**src/rtl/serial_number_encoder_if.sv**
```systemverilog
// Handshake bundle for serial_number_encoder: number intake from the matrix
// encoder plus the character stream to the UART transmitter.
interface serial_number_encoder_if #(
   parameter int NUMBER_BITS = 37
);
   logic [NUMBER_BITS-1:0] number;
   logic                   ready;
   logic                   available;
   logic [7:0]             char_out;
   logic                   char_ready;
   logic                   tx_available;

   modport master (
      output number, ready, tx_available,
      input  available, char_out, char_ready
   );

   modport slave (
      input  number, ready, tx_available,
      output available, char_out, char_ready
   );
endinterface

```
**src/rtl/serial_number_encoder.sv**
```systemverilog
// Converts signed numbers to ASCII decimal text ('-', digits, terminator), one char per UART handshake.
// Optional macro SERIAL_NUMBER_ENCODER_NEWLINE_EN ends every GROUP_SIZE-th number with NEWLINE.
module serial_number_encoder #(
   parameter int         NUMBER_BITS = 37,
   parameter logic [7:0] SEPARATOR   = 8'h2C
`ifdef SERIAL_NUMBER_ENCODER_NEWLINE_EN
   ,
   parameter logic [7:0] NEWLINE     = 8'h0A,
   parameter int         GROUP_SIZE  = 8
`endif
) (
   input logic                   clk,
   input logic                   reset,
   serial_number_encoder_if.slave bus
);

   function automatic int digit_count(input int bits);
      logic [127:0] v;
      int           n;
      v = 128'd1 << (bits - 1);
      n = 0;
      for (int i = 0; i < 40; i++) begin
         if (v != 128'd0) begin
            v = v / 128'd10;
            n++;
         end else begin
            n = n;
         end
      end
      return n;
   endfunction

   localparam int DIGITS = digit_count(NUMBER_BITS);
   localparam int BCD_W  = 4 * DIGITS;
   localparam int CNT_W  = $clog2(NUMBER_BITS);
   localparam int IDX_W  = $clog2(DIGITS);

   // Double-dabble correction: every BCD nibble of 5 or more gets 3 added before the shift.
   function automatic logic [BCD_W-1:0] add3(input logic [BCD_W-1:0] b);
      logic [BCD_W-1:0] r;
      r = b;
      for (int i = 0; i < DIGITS; i++) begin
         if (r[4*i +: 4] >= 4'd5) r[4*i +: 4] = r[4*i +: 4] + 4'd3;
         else                     r[4*i +: 4] = r[4*i +: 4];
      end
      return r;
   endfunction

   typedef enum logic [2:0] {S_IDLE, S_CONVERT, S_SIGN, S_DIGITS, S_SEP} state_t;

   state_t                 state_r, state_n;
   logic [NUMBER_BITS-1:0] mag_r, mag_in_s;
   logic                   neg_r;
   logic [BCD_W-1:0]       bcd_r, bcd_adj_s;
   logic [CNT_W-1:0]       cnt_r;
   logic [IDX_W-1:0]       idx_r;
   logic                   started_r;
   logic                   tx_wait_r, tx_prev_r;
   logic                   available_r, char_ready_r;
   logic [7:0]             char_out_r;
   logic                   accept_s, can_issue_s, tx_rise_s, issue_s, skip_s;
   logic [7:0]             issue_char_s, term_s;
   logic [3:0]             nib_s;

`ifdef SERIAL_NUMBER_ENCODER_NEWLINE_EN
   localparam int GRP_W = $clog2(GROUP_SIZE);
   logic [GRP_W-1:0] group_r;
   logic             group_last_s;
   assign group_last_s = (group_r == GRP_W'(GROUP_SIZE - 1));
   assign term_s       = group_last_s ? NEWLINE : SEPARATOR;
`else
   assign term_s = SEPARATOR;
`endif

   assign accept_s    = (state_r == S_IDLE) && bus.ready && available_r;
   assign can_issue_s = bus.tx_available && !tx_wait_r;
   assign tx_rise_s   = bus.tx_available && !tx_prev_r;
   // Two's-complement negate is exact for the most negative value when read as unsigned.
   assign mag_in_s    = bus.number[NUMBER_BITS-1] ? (~bus.number + {{(NUMBER_BITS-1){1'b0}}, 1'b1})
                                                  : bus.number;
   assign bcd_adj_s   = add3(bcd_r);
   assign nib_s       = bcd_r[{idx_r, 2'b00} +: 4];

   // Next-state and character-issue decode.
   always_comb begin
      state_n      = state_r;
      issue_s      = 1'b0;
      issue_char_s = 8'h00;
      skip_s       = 1'b0;
      case (state_r)
         S_IDLE: begin
            if (accept_s) state_n = S_CONVERT;
            else          state_n = S_IDLE;
         end
         S_CONVERT: begin
            if (cnt_r == CNT_W'(NUMBER_BITS - 1)) state_n = S_SIGN;
            else                                  state_n = S_CONVERT;
         end
         S_SIGN: begin
            if (!neg_r) begin
               state_n = S_DIGITS;
            end else if (can_issue_s) begin
               issue_s      = 1'b1;
               issue_char_s = 8'h2D;
               state_n      = S_DIGITS;
            end else begin
               state_n = S_SIGN;
            end
         end
         S_DIGITS: begin
            if (!started_r && (nib_s == 4'd0) && (idx_r != {IDX_W{1'b0}})) begin
               skip_s = 1'b1;
            end else if (can_issue_s) begin
               issue_s      = 1'b1;
               issue_char_s = 8'h30 + {4'h0, nib_s};
               if (idx_r == {IDX_W{1'b0}}) state_n = S_SEP;
               else                        state_n = S_DIGITS;
            end else begin
               state_n = S_DIGITS;
            end
         end
         S_SEP: begin
            if (can_issue_s) begin
               issue_s      = 1'b1;
               issue_char_s = term_s;
               state_n      = S_IDLE;
            end else begin
               state_n = S_SEP;
            end
         end
         default: state_n = S_IDLE;
      endcase
   end

   // State, datapath and registered outputs.
   always_ff @(posedge clk) begin
      if (reset) begin
         state_r      <= S_IDLE;
         mag_r        <= {NUMBER_BITS{1'b0}};
         neg_r        <= 1'b0;
         bcd_r        <= {BCD_W{1'b0}};
         cnt_r        <= {CNT_W{1'b0}};
         idx_r        <= {IDX_W{1'b0}};
         started_r    <= 1'b0;
         tx_wait_r    <= 1'b0;
         tx_prev_r    <= 1'b0;
         available_r  <= 1'b1;
         char_ready_r <= 1'b0;
         char_out_r   <= 8'h00;
`ifdef SERIAL_NUMBER_ENCODER_NEWLINE_EN
         group_r      <= {GRP_W{1'b0}};
`endif
      end else begin
         state_r      <= state_n;
         tx_prev_r    <= bus.tx_available;
         char_ready_r <= issue_s;
         available_r  <= (state_r == S_IDLE) && !accept_s;
         if (issue_s)        tx_wait_r <= 1'b1;
         else if (tx_rise_s) tx_wait_r <= 1'b0;
         else                tx_wait_r <= tx_wait_r;
         if (issue_s) char_out_r <= issue_char_s;
         else         char_out_r <= char_out_r;
         if (accept_s) begin
            neg_r     <= bus.number[NUMBER_BITS-1];
            mag_r     <= mag_in_s;
            bcd_r     <= {BCD_W{1'b0}};
            cnt_r     <= {CNT_W{1'b0}};
            idx_r     <= IDX_W'(DIGITS - 1);
            started_r <= 1'b0;
         end else if (state_r == S_CONVERT) begin
            bcd_r <= {bcd_adj_s[BCD_W-2:0], mag_r[NUMBER_BITS-1]};
            mag_r <= {mag_r[NUMBER_BITS-2:0], 1'b0};
            cnt_r <= cnt_r + {{(CNT_W-1){1'b0}}, 1'b1};
         end else if ((state_r == S_DIGITS) && (skip_s || issue_s)) begin
            if (issue_s) started_r <= 1'b1;
            else         started_r <= started_r;
            if (idx_r != {IDX_W{1'b0}}) idx_r <= idx_r - {{(IDX_W-1){1'b0}}, 1'b1};
            else                        idx_r <= idx_r;
         end else begin
            cnt_r <= cnt_r;
         end
`ifdef SERIAL_NUMBER_ENCODER_NEWLINE_EN
         if ((state_r == S_SEP) && issue_s)
            group_r <= group_last_s ? {GRP_W{1'b0}} : group_r + {{(GRP_W-1){1'b0}}, 1'b1};
         else
            group_r <= group_r;
`endif
      end
   end

   assign bus.available  = available_r;
   assign bus.char_out   = char_out_r;
   assign bus.char_ready = char_ready_r;

endmodule
```
**src/flat_wrapper.sv**
```systemverilog
// flat-port wrapper written by rule: the top's interface ports become plain ports
module serial_number_encoder_flat 
#(
   parameter int         NUMBER_BITS = 37,
   parameter logic [7:0] SEPARATOR   = 8'h2C

)
  (clk, reset, bus_number, bus_ready, bus_tx_available, bus_available, bus_char_out, bus_char_ready);
  serial_number_encoder_if #(.NUMBER_BITS(NUMBER_BITS)) bus_i ();
  input logic clk;
  input logic reset;
  input wire logic [$bits(bus_i.number)-1:0] bus_number;
  input wire logic [$bits(bus_i.ready)-1:0] bus_ready;
  input wire logic [$bits(bus_i.tx_available)-1:0] bus_tx_available;
  output wire logic [$bits(bus_i.available)-1:0] bus_available;
  output wire logic [$bits(bus_i.char_out)-1:0] bus_char_out;
  output wire logic [$bits(bus_i.char_ready)-1:0] bus_char_ready;
  assign bus_i.number = bus_number;
  assign bus_i.ready = bus_ready;
  assign bus_i.tx_available = bus_tx_available;
  assign bus_available = bus_i.available;
  assign bus_char_out = bus_i.char_out;
  assign bus_char_ready = bus_i.char_ready;
  serial_number_encoder #(.NUMBER_BITS(NUMBER_BITS), .SEPARATOR(SEPARATOR)) u_core (.clk(clk), .reset(reset), .bus(bus_i));
endmodule
```
**config.mk**
```make
export PLATFORM = ihp-sg13g2
export DESIGN_NAME = serial_number_encoder_flat
export DESIGN_NICKNAME = d
export VERILOG_FILES = /design/src/rtl/serial_number_encoder_if.sv /design/src/rtl/serial_number_encoder.sv /design/src/flat_wrapper.sv
export SDC_FILE = /design/constraint.sdc
export NUM_CORES = 1
export LEC_CHECK = 0
export BUFFER_PORTS_ARGS = -buffer_cell sg13g2_buf_4
export CAP_MARGIN = 40
export CORE_UTILIZATION = 45
export CTS_CLUSTER_SIZE = 6
export DETAILED_ROUTE_END_ITERATION = 6
export MAX_ROUTING_LAYER = Metal4
export PLACE_DENSITY = 0.64
export REMOVE_ABC_BUFFERS = 1
export SETUP_SLACK_MARGIN = 0.5
export SYNTH_ARGS = -nofsm -noshare
export SYNTH_HDL_FRONTEND = slang
export SYNTH_SLANG_ARGS = --single-unit
```
**constraint.sdc**
```tcl
create_clock -name clk -period 4.4 [get_ports clk]
set_input_delay 0.22 -clock clk [delete_from_list [all_inputs] [get_ports clk]]
set_output_delay 0.22 -clock clk [all_outputs]
set_load 0.05 [all_outputs]
```
* Yosys cells after proc, flatten, opt, wreduce, memory -nomap -nowiden
Index checks and enable logic that the tools add are counted.
** Operators by class
- Add/subtract/negate cells :: 15
- Magnitude comparators :: 11
- Eq/ne operators :: 7
- Shift-type cells :: 1
- Mux-type cells :: 41
- Bitwise operators :: 2
- Reduce and logical (&&, ||, !) cells :: 25
** Operator list (count)
- $mux 37 :: 3
- $mux 4 :: 14
- $ge 4x3->1 const B :: 11
- $shiftx 44x7->4 :: 1
- $add 4x2->4 const B :: 10
- $add 37x1->37 const B :: 1
- $not 37->37 :: 1
- $mux 8 :: 3
- $pmux 8 s3 :: 1
- $mux 3 :: 6
- $pmux 3 s5 :: 1
- $mux 6 :: 2
- $mux 1 :: 9
- $reduce_and 3->1 :: 3
- $logic_and 1x1->1 :: 8
- $logic_not 4->1 :: 2
- $reduce_bool 2->1 :: 4
- $add 6x4->7 const A :: 1
- $add 6x1->6 const B :: 1
- $eq 3x2->1 const B :: 2
- $eq 6x6->1 const B :: 1
- $logic_not 1->1 :: 4
- $reduce_bool 4->1 :: 1
- $sub 4x1->4 const B :: 1
- 11 further kinds :: 11
** Word-level totals
- Register bits :: 108
- Input port bits :: 41
- Output and inout bits :: 10
- Word-level logic and storage cells :: 115

* Depth between registers and ports, before layout
Gate-level depths: netlist (run 1).
- Depth after elaboration :: 11
- Mapped depth :: 10

* Worst setup path after synthesis (run 1)
Ideal clock, no wire load.
- Kind :: in2reg
- Start :: in bus_number[1]
- End :: reg u_core.mag_r[35]
- Setup time :: 0.126 ns
- Data arrival time :: 1.482 ns
- Path slack :: 2.791 ns
- Stages on the path :: 10
- Path through :: or4_1 or4_1 buf_4 or3_1 buf_4 or4_1 buf_4 o21ai_1 xor2_1 o21ai_1
** Between the ends
- Word-level cells in the longest chain between the ends :: 4
** RTL lines
- from (decl) :: RTL line flat_wrapper.sv:12 : input wire logic [$bits(bus_i.number)-1:0] bus_number;
- $not 37->37 :: RTL line serial_number_encoder.sv:79 : assign mag_in_s = bus.number[NUMBER_BITS-1] ? (~bus.number + {{(NUMBER_BITS-1){1'b0}}, 1'b1})
- $add 37x1->37 :: RTL line serial_number_encoder.sv:79
- $mux 37 :: RTL line serial_number_encoder.sv:79
- $mux 37 :: RTL line serial_number_encoder.sv:163 : if (accept_s) begin
- to (signal assigned) :: RTL line serial_number_encoder.sv:139 : mag_r <= {NUMBER_BITS{1'b0}};
- to (signal assigned) :: RTL line serial_number_encoder.sv:165 : mag_r <= mag_in_s;
- to (signal assigned) :: RTL line serial_number_encoder.sv:172 : mag_r <= {mag_r[NUMBER_BITS-2:0], 1'b0};
- to (decl) :: RTL line serial_number_encoder.sv:52 : logic [NUMBER_BITS-1:0] mag_r, mag_in_s;
No other way between the ends.
A chain may end at the register's enable or synchronous reset.

* Final worst setup path (run 1)
- Start :: reg u_core.state_r[1]
- End :: reg u_core.mag_r[20]
** Between the ends
- Word-level cells in the longest chain between the ends :: 4
- Elaborated cells on any way between the ends :: 6
** RTL lines
- from (decl) :: RTL line serial_number_encoder.sv:51 : state_t state_r, state_n;
- from (signal assigned) :: RTL line serial_number_encoder.sv:154 : state_r <= state_n;
- $logic_not 3->1 :: RTL line serial_number_encoder.sv:75 : assign accept_s = (state_r == S_IDLE) && bus.ready && available_r;
- $logic_and 1x1->1 (2 in series) :: RTL line serial_number_encoder.sv:75
- $mux 37 or $reduce_bool 2->1 (tied branches)
Parallel ways exist; a longest one is shown, timed or not.

==> results.md, run 1 <==
| Step | Result | Value |
|---|---|---|
| run status | Result of the run | complete, but fails checks |
| run status | Failing checks | max-fanout violations |
| sta | Slew @ Worst Pin | 0.334 ns |
| global route | Global routing usage on Metal2 | 19.7% |
| place | Number of buffers added on ports | 48 |
| sta | Count of final hold-check violations | 0 |
| sta | Crit share post-route | 44.8% |
| setup path | Number of cells on the critical path | 10 |
| power and ir drop | Total power per unit cell area | 172 nW/µm² |
| place | Routability cong. | 0.642 |
| flow run | Max-capacitance violation count | 0 |
| routing | Routed Antenna Nets | 0 |
| routing | Metal2 WL | 11.7 mm |
| clock tree | Clock latency of the later-clocked register in the worst-skew pair | 0.30 ns |
| synth | Post-synthesis cell area | 12,000 µm² |
| final layout | Synth-to-Final Area Change | 18.1% |
| clock tree | Clock-pin slew on the worst setup and hold paths | 0.03 ns |
| setup path | Longest individual stage delay on the worst path | 0.27 ns |
| die | Well-Tap Cells | 0 |
| routing | Post-DR vias/cell | 5.92 |
| synth | #FFs+latches synth | 106 |
| synth | Post-synthesis cell count | 798 |
| die | Floorplan die width | 198 µm |
| final layout | Inserted Diodes | 0 |
| place | Detailed placement HPWL | 16.7 mm |
| setup path | CP bufs+invs | 6 |
| clock tree | CTS tree | built |
| setup path | Most frequent cell on the critical path | sg13g2_buf_1 |
| clock tree | Cells resized by post-CTS repair | 0 |
| global route | Initial antenna violation count | 0 |
| power and ir drop | Static leakage power | 804 nW |
| final layout | Share of cells above drive strength 1 | 6.89% |
| global route | Global-route Metal3 utilization | 10.9% |
| die | Die Ht | 198 µm |
| die | Count of standard-cell rows | 42 |
| setup path | Family with the most delay on the worst path | buffers and inverters |
| global route | Number of global-route vias before repair | 5,719 |
| routing | Vias post-DR | 5,755 |
| clock tree | Number of hold-repair buffers added at the cts stage | 0 |
| synth | Synthesis warning total | 1 |
| setup path | Critical-path cell list | nor3_1 > nor2b_1 > buf_1 > buf_1 > buf_1 > buf_1 > buf_1 > buf_1 > a21oi_1 > a221oi_1 |
| sta | Achievable Freq | 0.508 GHz |
| routing | DRC violation count after routing | 0 |
| global route | Busiest layer in global routing | Metal2 |
| global route | First-pass GRT wire length | 34.7 mm |
| final layout | Core occupancy in the finished layout | 54.7% |
| synth | Count of different cell masters after synthesis | 33 |
| min path | WHS Path Cells | 3 |
| setup path | Critical path class | reg -> reg |
| routing | Total iterations of the first detailed-routing run | 4 |
| global route | Pin count of the biggest net entering global routing | 17 |
| synth | Average cell area after synthesis | 15.0 µm² |
| final layout | Number of filler instances in the final layout | 1,444 |
| routing | Routed length on Metal4 | 655 µm |
| sta | Final setup violating endpoints | 0 |
| sta | Unrepaired setup endpoints after global routing | false |
| clock tree | CTS H-Tree Depth | 4 |
| synth | Commonest register cell after synthesis | sg13g2_dfrbpq_1 |
| die | Core Region | 25,800 µm² |
| final layout | Total number of nets in the final design | 1,009 |
| clock tree | Cell at the root of the clock tree | sg13g2_buf_8 |
| sta | Count of pins over their slew limit | 0 |
| die | Initial core utilization | 46.3% |
| clock tree | Clock Sink Count | 106 |
| sta | Pins over their fanout limit | 1 |
| setup path | Startpoint types | flip-flop |
| global route | Remaining global-route overflow | 0 |
| power and ir drop | Largest vdd supply drop | 4630 µV |
| global route | Global Route Metal4 Usage | 0% |
| routing | Final routed wirelength across all metal layers | 21.1 mm |
| setup path | Master of the slowest instance on the critical path | sg13g2_nor2b_1 |
| setup path | R2R depth | 10 |
| setup path | Required time at the endpoint of the critical path | 4.55 ns |
| synth | Register area share after synthesis | 43.4% |
| sta | Final critical-path required period | 1.97 ns |
| setup path | Element type at the critical path end | flip-flop |
| sta | Setup TNS Final | 0 ns |
| global route | All-Layer GR Usage | 10.2% |
| die | Total die area | 39,200 µm² |
| routing | Metal3 Wirelength | 8.72 mm |
| routing | Iteration-0 DRC count of the detailed router | 354 |
| sta | Worst-case headroom to the max-slew limit | 86.7% |
| routing | Detail-routed net length per standard cell | 21.7 µm |
| setup path | Worst Path Arrival | 2.12 ns |
| setup path | Maximum fanout along the worst path | 8 |
| clock tree | Number of clock buffers inserted by TritonCTS | 17 |
| sta | Skew final | 0.00270 ns |
| min path | Hold/Removal Path Class | in -> reg |
| clock tree | Maximum number of buffers from clock root to sink | 2 |
| clock tree | # Post-CTS Setup Buffers | 0 |
| die | Number of top-level pins | 51 |
[logic make-up (layout without fill, tap and decap cells)]
group	count (synthesis)	in the layout	synth area share, %
flops	106	106	43.4
mux	38	38	6.26
compound gates	211	211	17.2
simple gates	302	302	21.3
buf+inv	89	157	5.61
other cells	2	108	0.121
xor+xnor	50	50	6.07
[synthesized netlist by cell type, drive strengths merged, types with 19 or more instances]
| cell type | count | area share (%) |
|---|---|---|
| inv | 23 | 1.1 |
| xor2 | 24 | 2.9 |
| nand2 | 78 | 4.7 |
| mux2 | 35 | 5.3 |
| xnor2 | 26 | 3.2 |
| a21oi | 96 | 7.3 |
| dfrbpq | 106 | 43 |
| o21ai | 76 | 5.8 |
| nor2 | 102 | 6.2 |
| buf | 66 | 4.5 |
| a221oi | 19 | 2.3 |
| nor3 | 19 | 1.4 |
[worst min-delay path, delay by kind of cell]
kind | cells | cell delay (ns)
buffers and inverters | 1 | 0.06
AOI/OAI and AO/OA | 1 | 0.05
and+or+nand+nor | 1 | 0.03
[metal layers]
metal | vias to the layer above | part of all wire (%)
Metal4 | 0 | 3.1
Metal2 | 2524 | 56
Metal1 | 3079 | -
Metal3 | 152 | 41
Metal5 | - | 0
[final cells by class]
class	count	area, µm²	area share, %
flip-flops and latches	106	5190	36.8
clock inverters	6	32.7	0.231
multi-input cells	601	6090	43.1
clock buffers	17	749	5.31
repair buffers	111	1150	8.17
tie cells	108	784	5.55
inverters	23	127	0.899
[final timing paths]
| check | end | slack, ns | start |
|---|---|---|---|
| worst min register to register | u_core.started_r | 0.29 | u_core.started_r |
| worst max register to register | u_core.mag_r[20] | 2.43 | u_core.state_r[1] |
| worst max-delay path | u_core.mag_r[20] | 2.43 | u_core.state_r[1] |
| worst min-delay path | u_core.mag_r[0] | 0.11 | bus_number[0] |
[power by group]
| part | switching [mW] | internal (mW) |
|---|---|---|
| clock network | 0.274 | 0.548 |
| registers | 0.0206 | 1.36 |
| logic | 0.130 | 0.0924 |
| total | 0.425 | 2.00 |
[through the flow]
step                      power [mW]  std cells  area [µm²]  worst slack, ns  hold slack, ns
final                           2.43        972       14100             2.43           0.107
after global placement          1.61        949       13300             2.54           0.281
after floorplan                 1.53        838       12200             1.95           0.271
after global routing            2.51        972       14100             2.23          0.0943
after detailed placement        1.61        949       13300             2.45           0.284
after CTS                       2.44        972       14100             2.44          0.0974
[cell usage in the layout, fill, tap and decap left out, types with 28 or more instances in the layout]
cell | Yosys | layout
sg13g2_mux2_1 | 35 | 35
sg13g2_nor2_1 | 102 | 102
sg13g2_a21oi_1 | 96 | 96
sg13g2_dfrbpq_1 | 106 | 106
sg13g2_inv_1 | 22 | 28
sg13g2_nand2_1 | 78 | 78
sg13g2_o21ai_1 | 76 | 76
sg13g2_buf_1 | 53 | 63
sg13g2_tiehi | 1 | 106
sg13g2_buf_4 | 5 | 48
[registers in the layout, summed over array words and instances (netlist names), 3 cells and up]
signal and flops:
u_core.mag_r 37, u_core.bus.char_out 6, u_core.idx_r 4, u_core.cnt_r 6, u_core.state_r 3, u_core.bcd_r 44
(Power assumes the default switching activity.)
==> run 2, diff against run 1 <==
Settings changed: PLACE_DENSITY 0.64 to 0.66.
Clock period 4.4 ns to 1.8 ns, I/O delays scaled along.
==> run 2 against run 1 <==
The run still ends with max-fanout violations unresolved. First-iteration DRC count down 40%. Worst hold slack lost 0.086 ns. Worst setup slack worse by 2.1 ns. Sequential cell count stayed put. Count of clock-buffer cells in the layout is the same. Utilization up 2.7 points. Design area grew 5.0%. Final cell count is 4.5% higher. Clock skew up 0.0038 ns. Global-route usage decreased by 0.12 points. Register-to-register slack lost 2.1 ns. Largest power group unchanged.
==> results.md, run 2 (same netlist as run 1, synthesis figures left out) <==
| Step | Result | Value |
|---|---|---|
| run status | Result of the run | complete, but fails checks |
| run status | Failing checks | max-fanout violations |
| final layout | Most frequent cells in the layout | 106 x sg13g2_tiehi, 101 x sg13g2_nor2_1, 101 x sg13g2_dfrbpq_1 |
| global route | Pin count of the biggest net entering global routing | 17 |
| setup path | Element type at the critical path end | flip-flop |
| die | Well-Tap Cells | 0 |
| clock tree | Cell at the root of the clock tree | sg13g2_buf_8 |
| place | Total cell area at the placement stage | 13,400 µm² |
| routing | DRC violation count after routing | 0 |
| final layout | Sequential cell area | 5200 µm² |
| clock tree | Clock latency of the later-clocked register in the worst-skew pair | 0.30 ns |
| final layout | Registers with the most flip-flops | u_core.bcd_r x44, u_core.mag_r x37 |
| power and ir drop | Total power per unit cell area | 406 nW/µm² |
| routing | Vias post-DR | 5,730 |
| sta | Achievable Freq | 0.660 GHz |
| routing | Total iterations of the first detailed-routing run | 4 |
| power and ir drop | Largest vdd supply drop | 9350 µV |
| die | Total die area | 39,200 µm² |
| sta | Final critical-path required period | 1.51 ns |
| clock tree | CTS tree | built |
| global route | All-Layer GR Usage | 10.1% |
| setup path | Startpoint types | flip-flop |
| min path | Hold/Removal Path Class | in -> reg |
| setup path | Maximum fanout along the worst path | 8 |
| die | Number of top-level pins | 51 |
| sta | Count of pins over their slew limit | 0 |
| flow run | Max-capacitance violation count | 0 |
| final layout | Share of cells above drive strength 1 | 12.5% |
| routing | Iteration-0 DRC count of the detailed router | 211 |
| clock tree | CTS H-Tree Depth | 4 |
| routing | Routed Antenna Nets | 0 |
| global route | Global routing usage on Metal2 | 18.0% |
| die | Floorplan die width | 198 µm |
| final layout | Inserted Diodes | 0 |
| place | Detailed placement HPWL | 15.8 mm |
| sta | Crit share post-route | 84.2% |
| sta | Unrepaired setup endpoints after global routing | true |
| sta | Post-route setup slack | 0.285 ns |
| global route | Remaining global-route overflow | 0 |
| final layout | Summed area of non-filler cells in the final layout | 14,800 µm² |
| clock tree | Maximum number of buffers from clock root to sink | 2 |
| die | Die Ht | 198 µm |
| sta | Final hold slack | 0.0212 ns |
| sta | Skew final | 0.00647 ns |
| final layout | Number of filler instances in the final layout | 1,460 |
| routing | Detail-routed net length per standard cell | 20.8 µm |
| sta | Slew @ Worst Pin | 0.351 ns |
| setup path | Critical path class | reg -> reg |
| routing | Post-DR vias/cell | 5.64 |
| global route | Global Route Metal4 Usage | 0.0226% |
| final layout | Core occupancy in the finished layout | 57.4% |
| place | Total instance count after detailed placement | 958 |
| die | Initial core utilization | 46.3% |
| power and ir drop | Total chip power | 6.03 mW |
| global route | Busiest layer in global routing | Metal2 |
| power and ir drop | Static leakage power | 759 nW |
| clock tree | Number of clock buffers inserted by TritonCTS | 17 |
| global route | Number of global-route vias before repair | 5,710 |
| sta | Final setup violating endpoints | 0 |
| final layout | Multi-input gate area in the final layout | 6230 µm² |
| routing | Final routed wirelength across all metal layers | 21.2 mm |
| clock tree | Clock Sink Count | 106 |
| clock tree | Clock-pin slew on the worst setup and hold paths | 0.03 ns |
| final layout | Largest register FFs | 44 |
| global route | Initial antenna violation count | 0 |
| setup path | Worst Path Arrival | 1.68 ns |
| global route | Global-route Metal3 utilization | 11.8% |
| place | Routability cong. | 0.669 |
| setup path | Required time at the endpoint of the critical path | 1.97 ns |
| final layout | Total number of nets in the final design | 1,053 |
| final layout | Register bank with the most flops | u_core.bcd_r |
| place | Worst setup slack before clock tree synthesis | 0.0891 ns |
| final layout | Synth-to-Final Area Change | 24.0% |
| die | Count of standard-cell rows | 42 |
| sta | Worst-case headroom to the max-slew limit | 86.0% |
| place | Number of buffers added on ports | 48 |
| final layout | Number of cells in the finished layout apart from fillers | 1,016 |
| final layout | Most common cell after layout, fill and taps aside | sg13g2_tiehi |
| sta | Setup TNS Final | 0 ns |
| global route | First-pass GRT wire length | 34.1 mm |
| sta | Pins over their fanout limit | 1 |
| die | Core Region | 25,800 µm² |
| sta | Count of final hold-check violations | 0 |
run 2: changes by cell type in the layout (fill, tap and decap cells not counted), moves of 6 or more:
cell / before / now
sg13g2_buf_1: 63 / 71
sg13g2_buf_2: 0 / 16
sg13g2_buf_4: 48 / 56
sg13g2_buf_8: 1 / 7
sg13g2_dlygate4sd3_1: 0 / 6
sg13g2_nand2_1: 78 / 72
sg13g2_nand2_2: 0 / 6
run 2: critical path: stages, from the launching register on:
cell	delay (ns)
sg13g2_dfrbpq_2	0.25
sg13g2_buf_8	0.10
sg13g2_mux2_1	0.17
sg13g2_nor3_2	0.12
sg13g2_nor4_2	0.06
sg13g2_a21o_2	0.17
sg13g2_or4_1	0.26
sg13g2_buf_1	0.10
sg13g2_a21oi_2	0.07
sg13g2_a221oi_1	0.09
run 2: path summary, 6_finish.rpt:
kind	start	endpoint	slack [ns]	depth (start not counted)
worst max-delay path	u_core.idx_r[1]	u_core.idx_r[3]	0.29	9
worst min register to register	u_core.mag_r[10]	u_core.mag_r[10]	0.30	2
worst max register to register	u_core.idx_r[1]	u_core.idx_r[3]	0.29	9
worst min-delay path	bus_number[22]	u_core.mag_r[22]	0.02	3
run 2: layout make-up:
type	instances	share of cell area, %
timing repair buffer	155	11.5
clock buffer	17	5.05
tie	108	5.28
clock inverter	6	0.220
sequential	106	35.1
inverter	23	0.856
multi-input combinational	601	42.0
run 2: power breakdown:
group / internal, mW / switching [mW] / total [mW]
clock network: 1.34 / 0.684 / 2.03
logic: 0.289 / 0.337 / 0.625
registers: 3.32 / 0.0531 / 3.38
total: 4.95 / 1.07 / 6.03
run 2: layer usage:
layer,vias up,wire (µm)
Metal2,2500,11500
Metal3,65,9190
Metal4,0,440
Metal5,-,0
Metal1,3165,-
run 2: timing repair:
item	CTS	global route
endpoints found under the setup margin	53	65
hold endpoints to repair	10	0
hold buffers	6	0
pin swaps	9	16
setup buffers	13	16
resized for setup	33	29
